[src/rtl/uart_pkg.sv]
// Shared UART definitions: line-rate defaults, bit-period derivation
// common to tx and rx, and the receiver state encoding.
package uart_pkg;

  localparam int unsigned DEF_CLK_FREQ  = 100_000_000;
  localparam int unsigned DEF_BAUD_RATE = 1_152_000;

  function automatic int unsigned bit_period(
    input int unsigned clk_freq,
    input int unsigned baud
  );
    return clk_freq / baud;
  endfunction

  typedef enum logic [2:0] {
    RX_IDLE  = 3'd0,
    RX_START = 3'd1,
    RX_DATA  = 3'd2,
    RX_STOP  = 3'd3,
    RX_BREAK = 3'd4
  } rx_state_e;

endpackage

[src/rtl/sync_2ff.sv]
// Two-flop synchroniser for one asynchronous pad input.
// Ports: clk, rst (sync, active-high), d (async in), q (synchronised out).
module sync_2ff #(
  parameter logic RST_VAL = 1'b0
) (
  input  logic clk,
  input  logic rst,
  input  logic d,
  output logic q
);

  logic meta;

  always_ff @(posedge clk) begin
    if (rst) begin
      meta <= RST_VAL;
      q    <= RST_VAL;
    end else begin
      meta <= d;
      q    <= meta;
    end
  end

endmodule

[src/rtl/uart_rx.sv]
// 8N1 UART receiver with mid-bit sampling and a one-entry holding register.
// Ports: clk, rst, rx_i, ready_i, clr_err_i -> data_o, valid_o, frame_err_o, overrun_o, busy_o.
module uart_rx
  import uart_pkg::*;
#(
  parameter int unsigned CLK_FREQ  = DEF_CLK_FREQ,
  parameter int unsigned BAUD_RATE = DEF_BAUD_RATE
) (
  input  logic       clk,
  input  logic       rst,
  input  logic       rx_i,
  input  logic       ready_i,
  input  logic       clr_err_i,
  output logic [7:0] data_o,
  output logic       valid_o,
  output logic       frame_err_o,
  output logic       overrun_o,
  output logic       busy_o
);

  localparam int unsigned BIT_PERIOD  = bit_period(CLK_FREQ, BAUD_RATE);
  localparam int unsigned HALF_PERIOD = BIT_PERIOD / 2;
  localparam logic [15:0] BIT_LAST    = 16'(BIT_PERIOD - 1);
  localparam logic [15:0] HALF_LAST   = 16'(HALF_PERIOD - 1);

  rx_state_e   state;
  logic [15:0] clk_cnt;
  logic [3:0]  bit_cnt;
  logic [7:0]  shift;
  logic        rx_s;

  logic stop_hit;
  logic deliver;
  logic frame_ev;
  logic overrun_ev;
  logic accept;

  sync_2ff #(
    .RST_VAL (1'b1)
  ) u_sync (
    .clk (clk),
    .rst (rst),
    .d   (rx_i),
    .q   (rx_s)
  );

  assign stop_hit   = (state == RX_STOP) && (clk_cnt == BIT_LAST);
  assign deliver    = stop_hit & rx_s;
  assign frame_ev   = stop_hit & ~rx_s;
  assign accept     = valid_o & ready_i;
  assign overrun_ev = deliver & valid_o & ~ready_i;
  assign busy_o     = (state != RX_IDLE);

  always_ff @(posedge clk) begin
    if (rst) begin
      state   <= RX_IDLE;
      clk_cnt <= '0;
      bit_cnt <= '0;
      shift   <= '0;
    end else begin
      unique case (state)
        RX_IDLE: begin
          clk_cnt <= '0;
          bit_cnt <= '0;
          if (!rx_s) state <= RX_START;
        end
        RX_START: begin
          if (clk_cnt == HALF_LAST) begin
            clk_cnt <= '0;
            bit_cnt <= '0;
            // line back high at mid start bit: treat as noise
            state   <= rx_s ? RX_IDLE : RX_DATA;
          end else begin
            clk_cnt <= clk_cnt + 16'd1;
          end
        end
        RX_DATA: begin
          if (clk_cnt == BIT_LAST) begin
            clk_cnt <= '0;
            // fill from the top so the first bit ends up in bit 0
            shift   <= {rx_s, shift[7:1]};
            bit_cnt <= bit_cnt + 4'd1;
            if (bit_cnt == 4'd7) state <= RX_STOP;
          end else begin
            clk_cnt <= clk_cnt + 16'd1;
          end
        end
        RX_STOP: begin
          if (clk_cnt == BIT_LAST) begin
            clk_cnt <= '0;
            state   <= rx_s ? RX_IDLE : RX_BREAK;
          end else begin
            clk_cnt <= clk_cnt + 16'd1;
          end
        end
        RX_BREAK: begin
          clk_cnt <= '0;
          if (rx_s) state <= RX_IDLE;
        end
        default: begin
          state   <= RX_IDLE;
          clk_cnt <= '0;
        end
      endcase
    end
  end

  always_ff @(posedge clk) begin
    if (rst) begin
      data_o      <= '0;
      valid_o     <= 1'b0;
      frame_err_o <= 1'b0;
      overrun_o   <= 1'b0;
    end else begin
      if (deliver && (!valid_o || ready_i)) begin
        data_o  <= shift;
        valid_o <= 1'b1;
      end else if (accept) begin
        valid_o <= 1'b0;
      end

      if (frame_ev)       frame_err_o <= 1'b1;
      else if (clr_err_i) frame_err_o <= 1'b0;

      if (overrun_ev)     overrun_o <= 1'b1;
      else if (clr_err_i) overrun_o <= 1'b0;
    end
  end

endmodule

[config.mk]
export PLATFORM = asap7
export DESIGN_NAME = uart_rx
export DESIGN_NICKNAME = d
export VERILOG_FILES = /design/src/rtl/uart_pkg.sv /design/src/rtl/sync_2ff.sv /design/src/rtl/uart_rx.sv
export SDC_FILE = /design/constraint.sdc
export NUM_CORES = 1
export LEC_CHECK = 0
export BUFFER_PORTS_ARGS = -buffer_cell BUFx4_ASAP7_75t_R
export CAP_MARGIN = 40
export CORE_ASPECT_RATIO = 1.25
export CORE_UTILIZATION = 60
export CORNER = BC
export DETAILED_ROUTE_END_ITERATION = 6
export PLACE_DENSITY = 0.82
export SKIP_LAST_GASP = 1
export SLEW_MARGIN = 40
export SYNTH_ARGS = -nofsm -noshare
export SYNTH_HDL_FRONTEND = slang
export SYNTH_HIERARCHICAL = 1
export SYNTH_MINIMUM_KEEP_SIZE = 0
export SYNTH_SLANG_ARGS = --single-unit
[constraint.sdc]
# times in ps, capacitances in fF
create_clock -name clk -period 280 [get_ports clk]
set_clock_uncertainty 20 [all_clocks]
set_input_delay 14 -clock clk [delete_from_list [all_inputs] [get_ports clk]]
set_output_delay 14 -clock clk [all_outputs]
set_load 2 [all_outputs]
### Yosys cells after proc, flatten, opt, wreduce, memory -nomap -nowiden

Cells that the tools add are included.

* logic and storage cells: 66
* flip-flop bits (word level): 44
* input port bits: 5

* muxes and demuxes: 20
* bitwise logic cells: 7
* reduce and logical (&&, ||, !) cells: 14
* equality and inequality tests: 13
* add/subtract/negate cells: 2

Operator list (number)
* $mux W16: 2
* $pmux W16 S2: 1
* $mux W3: 7
* $add A16 B1 Y16 const B: 1
* $eq A16 B6 Y1 const B: 1
* $eq A16 B7 Y1 const B: 1
* $pmux W3 S5: 1
* $pmux W4 S3: 1
* $mux W4: 2
* $ne A2 B2 Y1 const B: 4
* $eq A3 B2 Y1 const B: 2
* $reduce_and A6 Y1: 1
* $reduce_bool A2 Y1: 3
* $reduce_bool A3 Y1: 2
* $and A1 B1 Y1: 5
* $mux W1: 5
* $add A4 B1 Y4 const B: 1
* $eq A4 B3 Y1 const B: 1
* $ne A2 B1 Y1 const B: 2
* $eq A3 B1 Y1 const B: 1
* $eq A3 B3 Y1 const B: 1
* $logic_not A3 Y1: 1
* $reduce_and A3 Y1: 1
* $logic_and A1 B1 Y1: 2
* other kinds (6): 7

### Longest topological paths before layout

Gate-level depths: netlist of the first run.

* depth after elaboration: 6
* gate-level depth with buffers: 8

### By module

Netlist of the first run, hierarchy kept.

Modules (own cells, without submodules)
* uart_rx: seq. area each 12.247 um^2, instances 1, area each 29.772 um^2, cells an instance 231
* sync_2ff: seq. area each 0.583 um^2, instances 1, area each 1.006 um^2, cells an instance 6

### Worst setup path after synthesis of the first run

No wires, ideal clock.

* path type: flip-flop to flip-flop
* start point: register clk_cnt[0]
* end point: register clk_cnt[15]
* stages on the path, launching flop included: 6
* path buffers: 0
* period minus slack after synthesis: 240.3 ps
* slack: 39.7 ps
* data arrival time: 205.3 ps
* library setup time: 15.0 ps
* path through: DFFHQNx1 -> OR4x2 -> OR4x1 -> OR5x1 -> XOR2x2 -> AND2x2

* longest elaborated chain between the ends: 3
* elaborated cells on any way between the ends: 6
* classes of those cells: add/sub (1); eq/ne (2); mux (3)

Ends and longest elaborated chain
* start, declared: RTL line uart_rx.sv:27 `logic [15:0] clk_cnt;`
* start signal, assigned: RTL line uart_rx.sv:74 `clk_cnt <= clk_cnt + 16'd1;`
* start signal, assigned: RTL line uart_rx.sv:85 `clk_cnt <= clk_cnt + 16'd1;`
* start signal, assigned: RTL line uart_rx.sv:93 `clk_cnt <= clk_cnt + 16'd1;`
* $add A16 B1 Y16, or another cell as far along: RTL line uart_rx.sv:74, uart_rx.sv:85, uart_rx.sv:93
* $mux W16 (on tied branches): RTL line uart_rx.sv:68, uart_rx.sv:78, uart_rx.sv:89
* $pmux W16 S2 (*): RTL line uart_rx.sv:61 `unique case (state)`

Mark *: on every way between the ends. The rest lies on a longest branch, timed or not.
A chain may end at the register's enable or synchronous reset.

### Final worst setup path of the first run

* start point: register clk_cnt[4]
* end point: register clk_cnt[15]

Same word-level chain as after synthesis.

==> metrics.sh, run 1 <==
RUN_STATUS='complete, no violations'
CTS-ROOT-TO-SINK-BUFFERS=2
DRT-TOTAL-WL_UM=452
DETAILEDROUTE.FIRSTPASSITERATIONCOUNT=2
SYNTH_XOR_XNOR_AREA_SHARE=0.0104
TIMING.FINAL.CRIT_SHARE=0.873
YOSYS.AREA_SHARE.SIMPLE=0.341
ROOT_BUFFER='BUFx2'
TIMING.CRITICAL_PATH.REQUIRED_PS=293
SLEW_HEADROOM=0.841
SYNTH_AREA_LEADERS='DFFHQNx1 42%, NAND2x1 9.4%, OA211x2 6.8%, AND3x1 6.3%, INVx1 4.1%'
TRITONCTS_BUFFER_COUNT=5
SYNTH-SEQ-AREA-SHARE=0.417
COUNT_OF_UNRESOLVED_DRC_VIOLATIONS_AFTER_ROUTING=0
FIRST_ITER_VIOLATIONS=46
SYNTHDOMINANTCELLAREASHARE=0.417
MAX_FREQ_GHz=4.09
FIRST_GLOBAL_VIAS=1984
WIRE_PER_INST_UM=1.39
GROUTE.USAGE.OVERALL=0.0718
IRDROPWORSTVDD_V=0.00398
SWITCHING_POWER_W=0.0000903
SETUP_TOTAL_NEGATIVE_SLACK_PS=0
CTS.CLK_SLEW.WORST_PATHS_PS=30
GRT_FIRST_PASS_WIRELENGTH_UM=789
POSTPLACECELLAREA_UM2=33.1
FINAL_HOLD_FAILS=0
SYNTH_AREA_LEADER_CELL='DFFHQNx1'
CORE_AREA_UM2=49.9
ROWS=29
WORST_SKEW_PAIR.LATE_LATENCY_PS=42
DIE_AREA_UM2=84.1
SYNTH_FP_NETS=242
TIMING_MAX_TRANSITION_VIOLATIONS_FINAL=0
CTS.SINK_COUNT=44
SYNTHESIS.AREA_UM2=30.8
YS_ASYNC_SR_FRACTION=0
LAYOUT-DRIVE-GT1-SHARE=0.352
PORT_BUFFER_COUNT=16
POWER_FRAC_COMB=0.050
SYNTH-MAIN-FF-CELL='DFFHQNx1'
ANTENNA_CELLS=0
P_SEQ_FRAC=0.563
LAYOUT_MIN_CYCLE_TIME_PS=245
ROUTABILITYCONGESTION=0.503
POST_SYNTH_MOST_FREQUENT_CELLS='44 x DFFHQNx1, 33 x NAND2x1, 29 x INVx1'
POWER_DENSITY_nW_PER_UM2=12000
TIMING.HOLD.WORST.CLASS='in -> reg'
DP_HPWL_UM=316
NETSWITCHINGFRACTION=0.214
HTREEDEPTH=2
SYNTH_COMPOUND_AREA_FRAC=0.144
TRITONCTS='built'
DIE-WIDTH_UM=8.41
CLOCKPOWERSHARE=0.387
TIGHTESTPINTRANSITION_PS=50.8
CRITICALPATHCATEGORY='reg -> reg'
HOLD_WS_PS=8.70
DESIGN.PORTCOUNT=17
STATIC-LEAKAGE-POWER_nW=22.9
SYNTH_COMB_AREA_LEADER='simple AND/OR/NAND/NOR gates'
FINAL-SETUP-VIOL-COUNT=0
VIAS=2055
INTPOWER_W=0.000332
FLOORPLAN.INITIALDENSITY=0.617
CRITPATHMAXFANOUT=7
YOSYS_WARNINGS=33
TIMING.CRITICAL_PATH.TO_TYPE='flip-flop'
AVGSYNTHCELLAREA_UM2=0.130
SYNTHTOLAYOUTAREAGROWTH_PCT=14.1
FINAL_DESIGN_AREA_NO_FILL_UM2=35.1
GLOBALROUTEOVERFLOWTOTAL=0
REGISTER_BIT_COUNT_REPORTED_BY_YOSYS=44
CRITPATHARRIVALTIME_PS=258
YS_TYPES=33
CRITICAL_PATH.STARTPOINT_TYPE='flip-flop'
VIAS_PER_CELL=6.32
UNREPAIRED_SETUP_ENDPOINTS_AFTER_GLOBAL_ROUTING='no'
SYNTHADDERAREAFRAC=0
SYNTH_MOST_COMMON_CELL='DFFHQNx1'
MAXIMUM_NUMBER_OF_PINS_ON_ONE_NET_BEFORE_GLOBAL_ROUTE_REPAIR=18
MAX_CAP_VIOLATIONS=0
FINAL_NETS=271
POSTSYNTHCELLCOUNT=237
FLOORPLAN.DIE.HEIGHT_UM=10.0
DRTANTENNAVIOLNETS=0
==> power by group through the flow <==
stage	combinational (W)	sequential (W)	clock, W
after CTS	0.0000209	0.000238	0.000164
final	0.0000211	0.000238	0.000163
after global routing	0.0000220	0.000238	0.000171
after detailed placement	0.0000177	0.000247	0
after floorplan	0.0000148	0.000246	0
after global placement	0.0000177	0.000247	0
==> placed cells by master, fill, tap and decap left out <==
cell type / instances
OR4x1: 3
INVx2: 1
NOR2x1: 7
OR2x4: 1
AO21x1: 5
OAI22x1: 1
BUFx4: 16
BUFx24: 1
NOR3x1: 2
DFFHQNx1: 44
OR3x1: 8
OA211x2: 18
AOI21x1: 4
NAND2x1: 33
OR5x1: 2
AO32x1: 3
NAND3x1: 3
BUFx4f: 1
NAND2x2: 1
OAI21x1: 1
AND5x1: 3
AOI211x1: 1
AND2x2: 9
AND3x1: 22
XOR2x2: 2
OA21x2: 5
BUFx3: 4
OR4x2: 3
OR3x2: 2
BUFx2: 20
INVx1: 29
AND4x1: 2
OR2x2: 8
AO33x2: 1
OR2x6: 1
==> worst max-delay path: stages, from the launching register on <==
cell and delay (ps):
DFFHQNx1 50, OR4x2 44, OR4x1 41, OR5x1 41, XOR2x2 27, AND2x2 14
==> state kept, by name, summed over array words and instances (netlist names) <==
register,count
bit_cnt,4
overrun_o,1
u_sync/meta,1
valid_o,1
data_o,8
u_sync/q,1
shift,8
frame_err_o,1
clk_cnt,16
state,3
==> layer usage <==
| metal | track usage | wire (µm) | up-vias | part of all wire |
|---|---|---|---|---|
| M1 | - | - | 862 | - |
| M2 | 0.138 | 157 | 1098 | 0.35 |
| M3 | 0.165 | 255 | 79 | 0.56 |
| M4 | 0.0232 | 28 | 16 | 0.062 |
| M5 | 0.0179 | 11 | 0 | 0.024 |
| M6 | 0 | 0 | 0 | 0 |
| M7 | 0 | 0 | - | 0 |
==> per-stage QoR <==
step	power, W	cells	setup slack, ps	utilization
floorplan	0.000261	237	39.7	-
global placement	0.000265	303	39.0	0.663
detailed placement	0.000265	303	36.7	0.663
CTS	0.000423	325	37.7	0.704
global route	0.000431	325	30.9	0.704
finish	0.000422	325	35.5	0.704
==> kinds of logic (layout without fill, tap and decap cells) <==
kind of cell | count (synthesis) | count (layout)
simple gates | 110 | 110
flops | 44 | 44
buf+inv | 42 | 72
compound gates | 39 | 39
xor+xnor | 2 | 2
==> final cells by class <==
cell class	count	area [µm²]
sequential	44	12.8
timing repair buffer	34	3.00
tap	58	1.69
fill	253	14.8
multi-input combinational	151	15.3
clock buffer	8	0.991
inverter	30	1.33
==> final timing paths <==
check,from,endpoint,slack [ps],depth (start not counted)
hold / removal,clr_err_i,overrun_o,9,6
setup / recovery,clk_cnt[4],clk_cnt[15],35,5
setup reg to reg,clk_cnt[4],clk_cnt[15],35,5
hold reg to reg,u_sync/meta,u_sync/q,17,1
==> repair_timing <==
action / CTS / global route
hold endpoints to repair: 9 / 0
resized for setup: 0 / 0
setup buffers: 0 / 0
hold buffers: 14 / 0
(Power assumes the default switching activity.)
==> run 2: changes to the inputs <==
--- a/config.mk
+++ b/config.mk
@@ -8,10 +8,10 @@
 export BUFFER_PORTS_ARGS = -buffer_cell BUFx4_ASAP7_75t_R
 export CAP_MARGIN = 40
 export CORE_ASPECT_RATIO = 1.25
-export CORE_UTILIZATION = 60
+export CORE_UTILIZATION = 25
 export CORNER = BC
 export DETAILED_ROUTE_END_ITERATION = 6
-export PLACE_DENSITY = 0.82
+export PLACE_DENSITY = 0.43
 export SKIP_LAST_GASP = 1
 export SLEW_MARGIN = 40
 export SYNTH_ARGS = -nofsm -noshare
==> metrics.sh, run 2 (synthesis results as in run 1) <==
RUN_STATUS='complete, no violations'
TIGHTESTPINTRANSITION_PS=52.4  # +1.57 ps
COUNT_OF_UNRESOLVED_DRC_VIOLATIONS_AFTER_ROUTING=0  # unchanged
DETAILEDROUTE.FIRSTPASSITERATIONCOUNT=3  # +1
CTS.SINK_COUNT=44  # unchanged
MAX_CAP_VIOLATIONS=0  # unchanged
TIMING_MAX_TRANSITION_VIOLATIONS_FINAL=0  # unchanged
POSTPLACECELLAREA_UM2=34.0  # +2.8%
PORT_BUFFER_COUNT=16  # unchanged
FLOORPLAN.INITIALDENSITY=0.256  # -0.361
WORST_SKEW_PAIR.LATE_LATENCY_PS=42  # about the same
DP_HPWL_UM=350  # +11%
CORE_AREA_UM2=120  # +140%
TIMING.CRITICAL_PATH.TO_TYPE='flip-flop'
TOTAL_POWER_AFTER_LAYOUT_W=0.000406  # -3.8%
SYNTHTOLAYOUTAREAGROWTH_PCT=16.5
POWER_DENSITY_nW_PER_UM2=11300  # -5.8%
REGISTER_TO_REGISTER_SETUP_SLACK_PS=39  # +4 ps
DIE-WIDTH_UM=11.9  # +42%
ROUTABILITYCONGESTION=0.514  # +2.1%
DRTANTENNAVIOLNETS=0  # unchanged
CRITICALPATHCATEGORY='reg -> reg'
FINAL_NETS=271  # unchanged
STATIC-LEAKAGE-POWER_nW=22.8  # -0.66%
PLACE_INST=335  # +11%
LARGEST_REGISTER_FF_COUNT=16  # unchanged
VIAS_PER_CELL=5.54  # -12%
TRITONCTS_BUFFER_COUNT=5  # unchanged
FINAL_CELL_COUNT_WITHOUT_FILLERS=356  # +9.5%
TIMING.FINAL.CRIT_SHARE=0.860  # -0.0132
CTS.CLK_SLEW.WORST_PATHS_PS=19  # -12 ps
UNREPAIRED_SETUP_ENDPOINTS_AFTER_GLOBAL_ROUTING='no'
LARGEST_REGISTERS='clk_cnt x16, data_o x8, shift x8'
FLOORPLAN.DIE.HEIGHT_UM=14.4  # +44%
DESIGN.PORTCOUNT=17  # unchanged
TIMING.HOLD.WORST.CLASS='in -> reg'
MAXIMUM_NUMBER_OF_PINS_ON_ONE_NET_BEFORE_GLOBAL_ROUTE_REPAIR=18  # unchanged
ROOT_BUFFER='BUFx4'
CRITPATHARRIVALTIME_PS=256  # -2 ps
LAYOUT-DRIVE-GT1-SHARE=0.350  # -0.00244
IRDROPWORSTVDD_V=0.00286  # -28%
CRITPATHMAXFANOUT=7  # unchanged
WIRE_PER_INST_UM=1.38  # -1.0%
LAYOUT_COMMONEST_CELL='DFFHQNx1'
SETUP_TOTAL_NEGATIVE_SLACK_PS=0  # unchanged
TIMING.CRITICAL_PATH.REQUIRED_PS=295  # +2 ps
MAX_FREQ_GHz=4.15  # +1.5%
SLEW_HEADROOM=0.836  # -0.00490
GRT_FIRST_PASS_WIRELENGTH_UM=843  # +6.8%
FIRST_GLOBAL_VIAS=1971  # -0.66%
CTS-ROOT-TO-SINK-BUFFERS=2  # unchanged
VIAS=1971  # -4.1%
CRITICAL_PATH.STARTPOINT_TYPE='flip-flop'
DIE_AREA_UM2=172  # +100%
GLOBALROUTEOVERFLOWTOTAL=0  # unchanged
HTREEDEPTH=2  # unchanged
POSTCTSSETUPREPAIRBUFS=0  # unchanged
FIRST_ITER_VIOLATIONS=23  # -50%
DRT-TOTAL-WL_UM=490  # +8.4%
COMMONEST_CELLS_AFTER_ROUTING_FILL_AND_TAPS_ASIDE='44 x DFFHQNx1, 33 x NAND2x1, 29 x INVx1'
FINAL_HOLD_FAILS=0  # unchanged
TOP_REGISTER='clk_cnt'
GROUTE.USAGE.OVERALL=0.0371  # -0.0348
ANTENNA_CELLS=0  # unchanged
TRITONCTS='built'
LAYOUT_MIN_CYCLE_TIME_PS=241  # -3.69 ps
FINAL-SETUP-VIOL-COUNT=0  # unchanged
ROWS=45  # +55%
FINAL_DESIGN_AREA_NO_FILL_UM2=35.9  # +2.2%
## run 2: repair_timing
action,4_1_cts,5_1_grt
endpoints found under the hold margin,9,0
hold buffers,14,0
gates resized for setup,0,0
## run 2: layout make-up
class,instances,area [µm²]
Sequential cell,44,12.8
Inverter,30,1.33
Multi-Input combinational cell,151,15.3
Fill cell,550,84.2
Clock buffer,7,0.816
Tap cell,90,2.62
Timing Repair Buffer,34,3.00
## run 2: worst max-delay path, stage by stage (launching register included)
cell and delay, ps:
DFFHQNx1 48, OR4x2 45, OR4x1 40, OR5x1 40, XOR2x2 26, AND2x2 14
## run 2: metrics by stage
step	hold WS, ps	worst slack, ps	util
floorplan	-7.64	39.7	-
finish	7.18	39.2	0.299
detailed placement	13.0	35.7	0.283
global placement	13.0	37.4	0.283
CTS	6.52	39.8	0.299
global route	6.78	33.3	0.299
## run 2: power breakdown
group	total, W	internal, W	switching (W)
combinational	0.0000211	0.0000105	0.0000106
sequential	0.000238	0.000237	0.00000134
clock	0.000147	0.0000716	0.0000752
## run 2: path summary, 6_finish.rpt
check | startpoint | to | cells after the start
min | clr_err_i | overrun_o | 6
max | clk_cnt[4] | clk_cnt[15] | 5
max reg2reg | clk_cnt[4] | clk_cnt[15] | 5
min reg2reg | u_sync/meta | u_sync/q | 1
## run 2: routing by layer
layer  part of all wire  wire [µm]  GRT usage  vias up
M7                    0          0          0        -
M6                    0          0          0        0
M5                0.022         11     0.0107        0
M4                0.043         21     0.0136       12
M3                 0.51        249     0.0752       38
M2                 0.42        208     0.0804     1060
M1                    -          -          -      861
==> run 3: changes to the inputs <==
--- a/config.mk
+++ b/config.mk
@@ -8,10 +8,12 @@
 export BUFFER_PORTS_ARGS = -buffer_cell BUFx4_ASAP7_75t_R
 export CAP_MARGIN = 40
 export CORE_ASPECT_RATIO = 1.25
+export CORE_MARGIN = 1.2
 export CORE_UTILIZATION = 25
 export CORNER = BC
 export DETAILED_ROUTE_END_ITERATION = 6
 export PLACE_DENSITY = 0.43
+export RECOVER_POWER = 50
 export SKIP_LAST_GASP = 1
 export SLEW_MARGIN = 40
 export SYNTH_ARGS = -nofsm -noshare
==> metrics.sh, run 3 (synthesis results as in run 1) <==
FINAL-SETUP-VIOL-COUNT=0  # unchanged
POSTCTSSETUPREPAIRBUFS=0  # unchanged
FLOORPLAN.INITIALDENSITY=0.256  # unchanged
MAX_FREQ_GHz=4.07  # -2.0%
WIRE_PER_INST_UM=1.40  # +2.0%
PLACE_INST=336  # +0.30%
LARGEST_REGISTERS='clk_cnt x16, data_o x8, shift x8'
FINAL_HOLD_FAILS=0  # unchanged
GRTUSAGEM4=0.0130  # -0.000647
FINAL_NETS=272  # +0.37%
CTS-ROOT-TO-SINK-BUFFERS=2  # unchanged
HTREEDEPTH=2  # unchanged
GRT_FIRST_PASS_WIRELENGTH_UM=848  # +0.59%
WORST_SKEW_PAIR.LATE_LATENCY_PS=42  # about the same
DRTANTENNAVIOLNETS=0  # unchanged
NETSWITCHINGFRACTION=0.216  # +0.00143
TIMING.HOLD.WORST.CLASS='in -> reg'
CORE_AREA_UM2=120  # unchanged
DESIGN.PORTCOUNT=17  # unchanged
PORT_BUFFER_COUNT=16  # unchanged
SLEW_HEADROOM=0.839  # +0.00259
FINAL_UTIL=0.299  # unchanged
DETAILEDROUTE.FIRSTPASSITERATIONCOUNT=3  # unchanged
CTS.SINK_COUNT=44  # unchanged
GROUTE.USAGE.OVERALL=0.0352  # -0.00182
VIAS_PER_CELL=5.61  # +1.2%
CRITICALPATHCATEGORY='reg -> reg'
P_SEQ_FRAC=0.586  # about the same
ROWS=45  # unchanged
GRTUSAGEM3=0.0708  # -0.00443
TIMING.CRITICAL_PATH.TO_TYPE='flip-flop'
ROOT_BUFFER='BUFx4'
LAYOUT_MIN_CYCLE_TIME_PS=246  # +4.99 ps
DP_HPWL_UM=358  # +2.4%
DIE-WIDTH_UM=12.3  # +3.4%
GR-USAGE-M2=0.0773  # -0.00312
INTPOWER_W=0.000318  # -0.11%
POWER_FRAC_COMB=0.051  # about the same
SWITCHING_POWER_W=0.0000878  # +0.74%
SYNTHTOLAYOUTAREAGROWTH_PCT=16.5  # unchanged
ANTENNA_CELLS=0  # unchanged
TOTAL_POWER_AFTER_LAYOUT_W=0.000406  # about the same
POWER_DENSITY_nW_PER_UM2=11300  # about the same
TRITONCTS='built'
CTS_REPAIR_RESIZE_COUNT=0  # unchanged
CTS_HOLD_BUF=14  # unchanged
CRITICAL_PATH.STARTPOINT_TYPE='flip-flop'
FINAL_CELL_COUNT_WITHOUT_FILLERS=357  # +0.28%
TIMING.CRITICAL_PATH.REQUIRED_PS=295  # about the same
STATIC-LEAKAGE-POWER_nW=22.8  # about the same
MAXIMUM_NUMBER_OF_PINS_ON_ONE_NET_BEFORE_GLOBAL_ROUTE_REPAIR=18  # unchanged
TIGHTESTPINTRANSITION_PS=51.6  # -0.829 ps
LAYOUT-DRIVE-GT1-SHARE=0.345  # -0.00505
COUNT_OF_UNRESOLVED_DRC_VIOLATIONS_AFTER_ROUTING=0  # unchanged
FLOORPLAN.DIE.HEIGHT_UM=14.8  # +2.8%
FIRST_GLOBAL_VIAS=1947  # -1.2%
GRT_BUSIEST_LAYER='M2'
SETUP_TOTAL_NEGATIVE_SLACK_PS=0  # unchanged
WL_M4_UM=25  # +19%
VIAS=2001  # +1.5%
TIMING_MAX_TRANSITION_VIOLATIONS_FINAL=0  # unchanged
CLOCKPOWERSHARE=0.363  # about the same
GLOBALROUTEOVERFLOWTOTAL=0  # unchanged
LARGEST_REGISTER_FF_COUNT=16  # unchanged
LAYOUT_COMMONEST_CELL='DFFHQNx1'
ROUTABILITYCONGESTION=0.535  # +4.0%
CTS.CLK_SLEW.WORST_PATHS_PS=19  # about the same
IRDROPWORSTVDD_V=0.00258  # -9.6%
MAX_CAP_VIOLATIONS=0  # unchanged
TIMING.FINAL.CRIT_SHARE=0.878  # +0.0178
DRT-TOTAL-WL_UM=501  # +2.2%
TRITONCTS_BUFFER_COUNT=5  # unchanged
DIE_AREA_UM2=182  # +6.2%
CRITPATHMAXFANOUT=7  # unchanged
COMMONEST_CELLS_AFTER_ROUTING_FILL_AND_TAPS_ASIDE='44 x DFFHQNx1, 33 x NAND2x1, 30 x INVx1'
RUN_STATUS='complete, no violations'
TOP_REGISTER='clk_cnt'
WL_M2_UM=216  # +3.8%
UNREPAIRED_SETUP_ENDPOINTS_AFTER_GLOBAL_ROUTING='no'
WL_M3_UM=244  # -2.0%
FIRST_ITER_VIOLATIONS=62  # +170%
CRITPATHARRIVALTIME_PS=261  # +5 ps
run 3: layout make-up:
| class | count | area (µm²) |
|---|---|---|
| Sequential cell | 44 | 12.8 |
| Fill cell | 570 | 84.2 |
| Multi-Input combinational cell | 151 | 15.2 |
| Tap cell | 90 | 2.62 |
| Inverter | 30 | 1.31 |
| Timing Repair Buffer | 35 | 3.09 |
| Clock buffer | 7 | 0.816 |
run 3: stage by stage:
stage / area (µm²) / setup slack, ps / hold slack [ps]
finish: 35.9 / 34.2 / 6.82
global route: 35.9 / 28.1 / 6.35
CTS: 36.0 / 39.0 / 6.59
detailed placement: 34.1 / 35.3 / 13.1
global placement: 34.1 / 37.4 / 13.0
floorplan: 30.8 / 39.7 / -7.64
run 3: critical path, cell delays in order, from the launching register on:
cell and delay (ps):
DFFHQNx1 48, OR4x1 46, OR4x1 44, OR5x1 40, XOR2x2 26, AND2x2 14
run 3: routing by layer:
metal,part of all wire,vias up
M7,0,-
M6,0,0
M5,0.028,0
M4,0.050,14
M3,0.49,53
M2,0.43,1071
M1,-,863
run 3: worst paths after layout:
check                                 start           to  depth (start not counted)  slack, ps
worst min-delay path                    rst     state[0]                          5          7
worst max-delay path             clk_cnt[4]  clk_cnt[15]                          5         34
worst max register to register   clk_cnt[4]  clk_cnt[15]                          5         34
worst min register to register  u_sync/meta     u_sync/q                          1         14
run 3: power by group through the flow:
stage / combinational, W / clock (W) / sequential, W
floorplan: 0.0000148 / 0 / 0.000246
global placement: 0.0000183 / 0 / 0.000247
detailed placement: 0.0000183 / 0 / 0.000247
CTS: 0.0000214 / 0.000153 / 0.000238
global route: 0.0000219 / 0.000159 / 0.000238
finish: 0.0000207 / 0.000148 / 0.000238
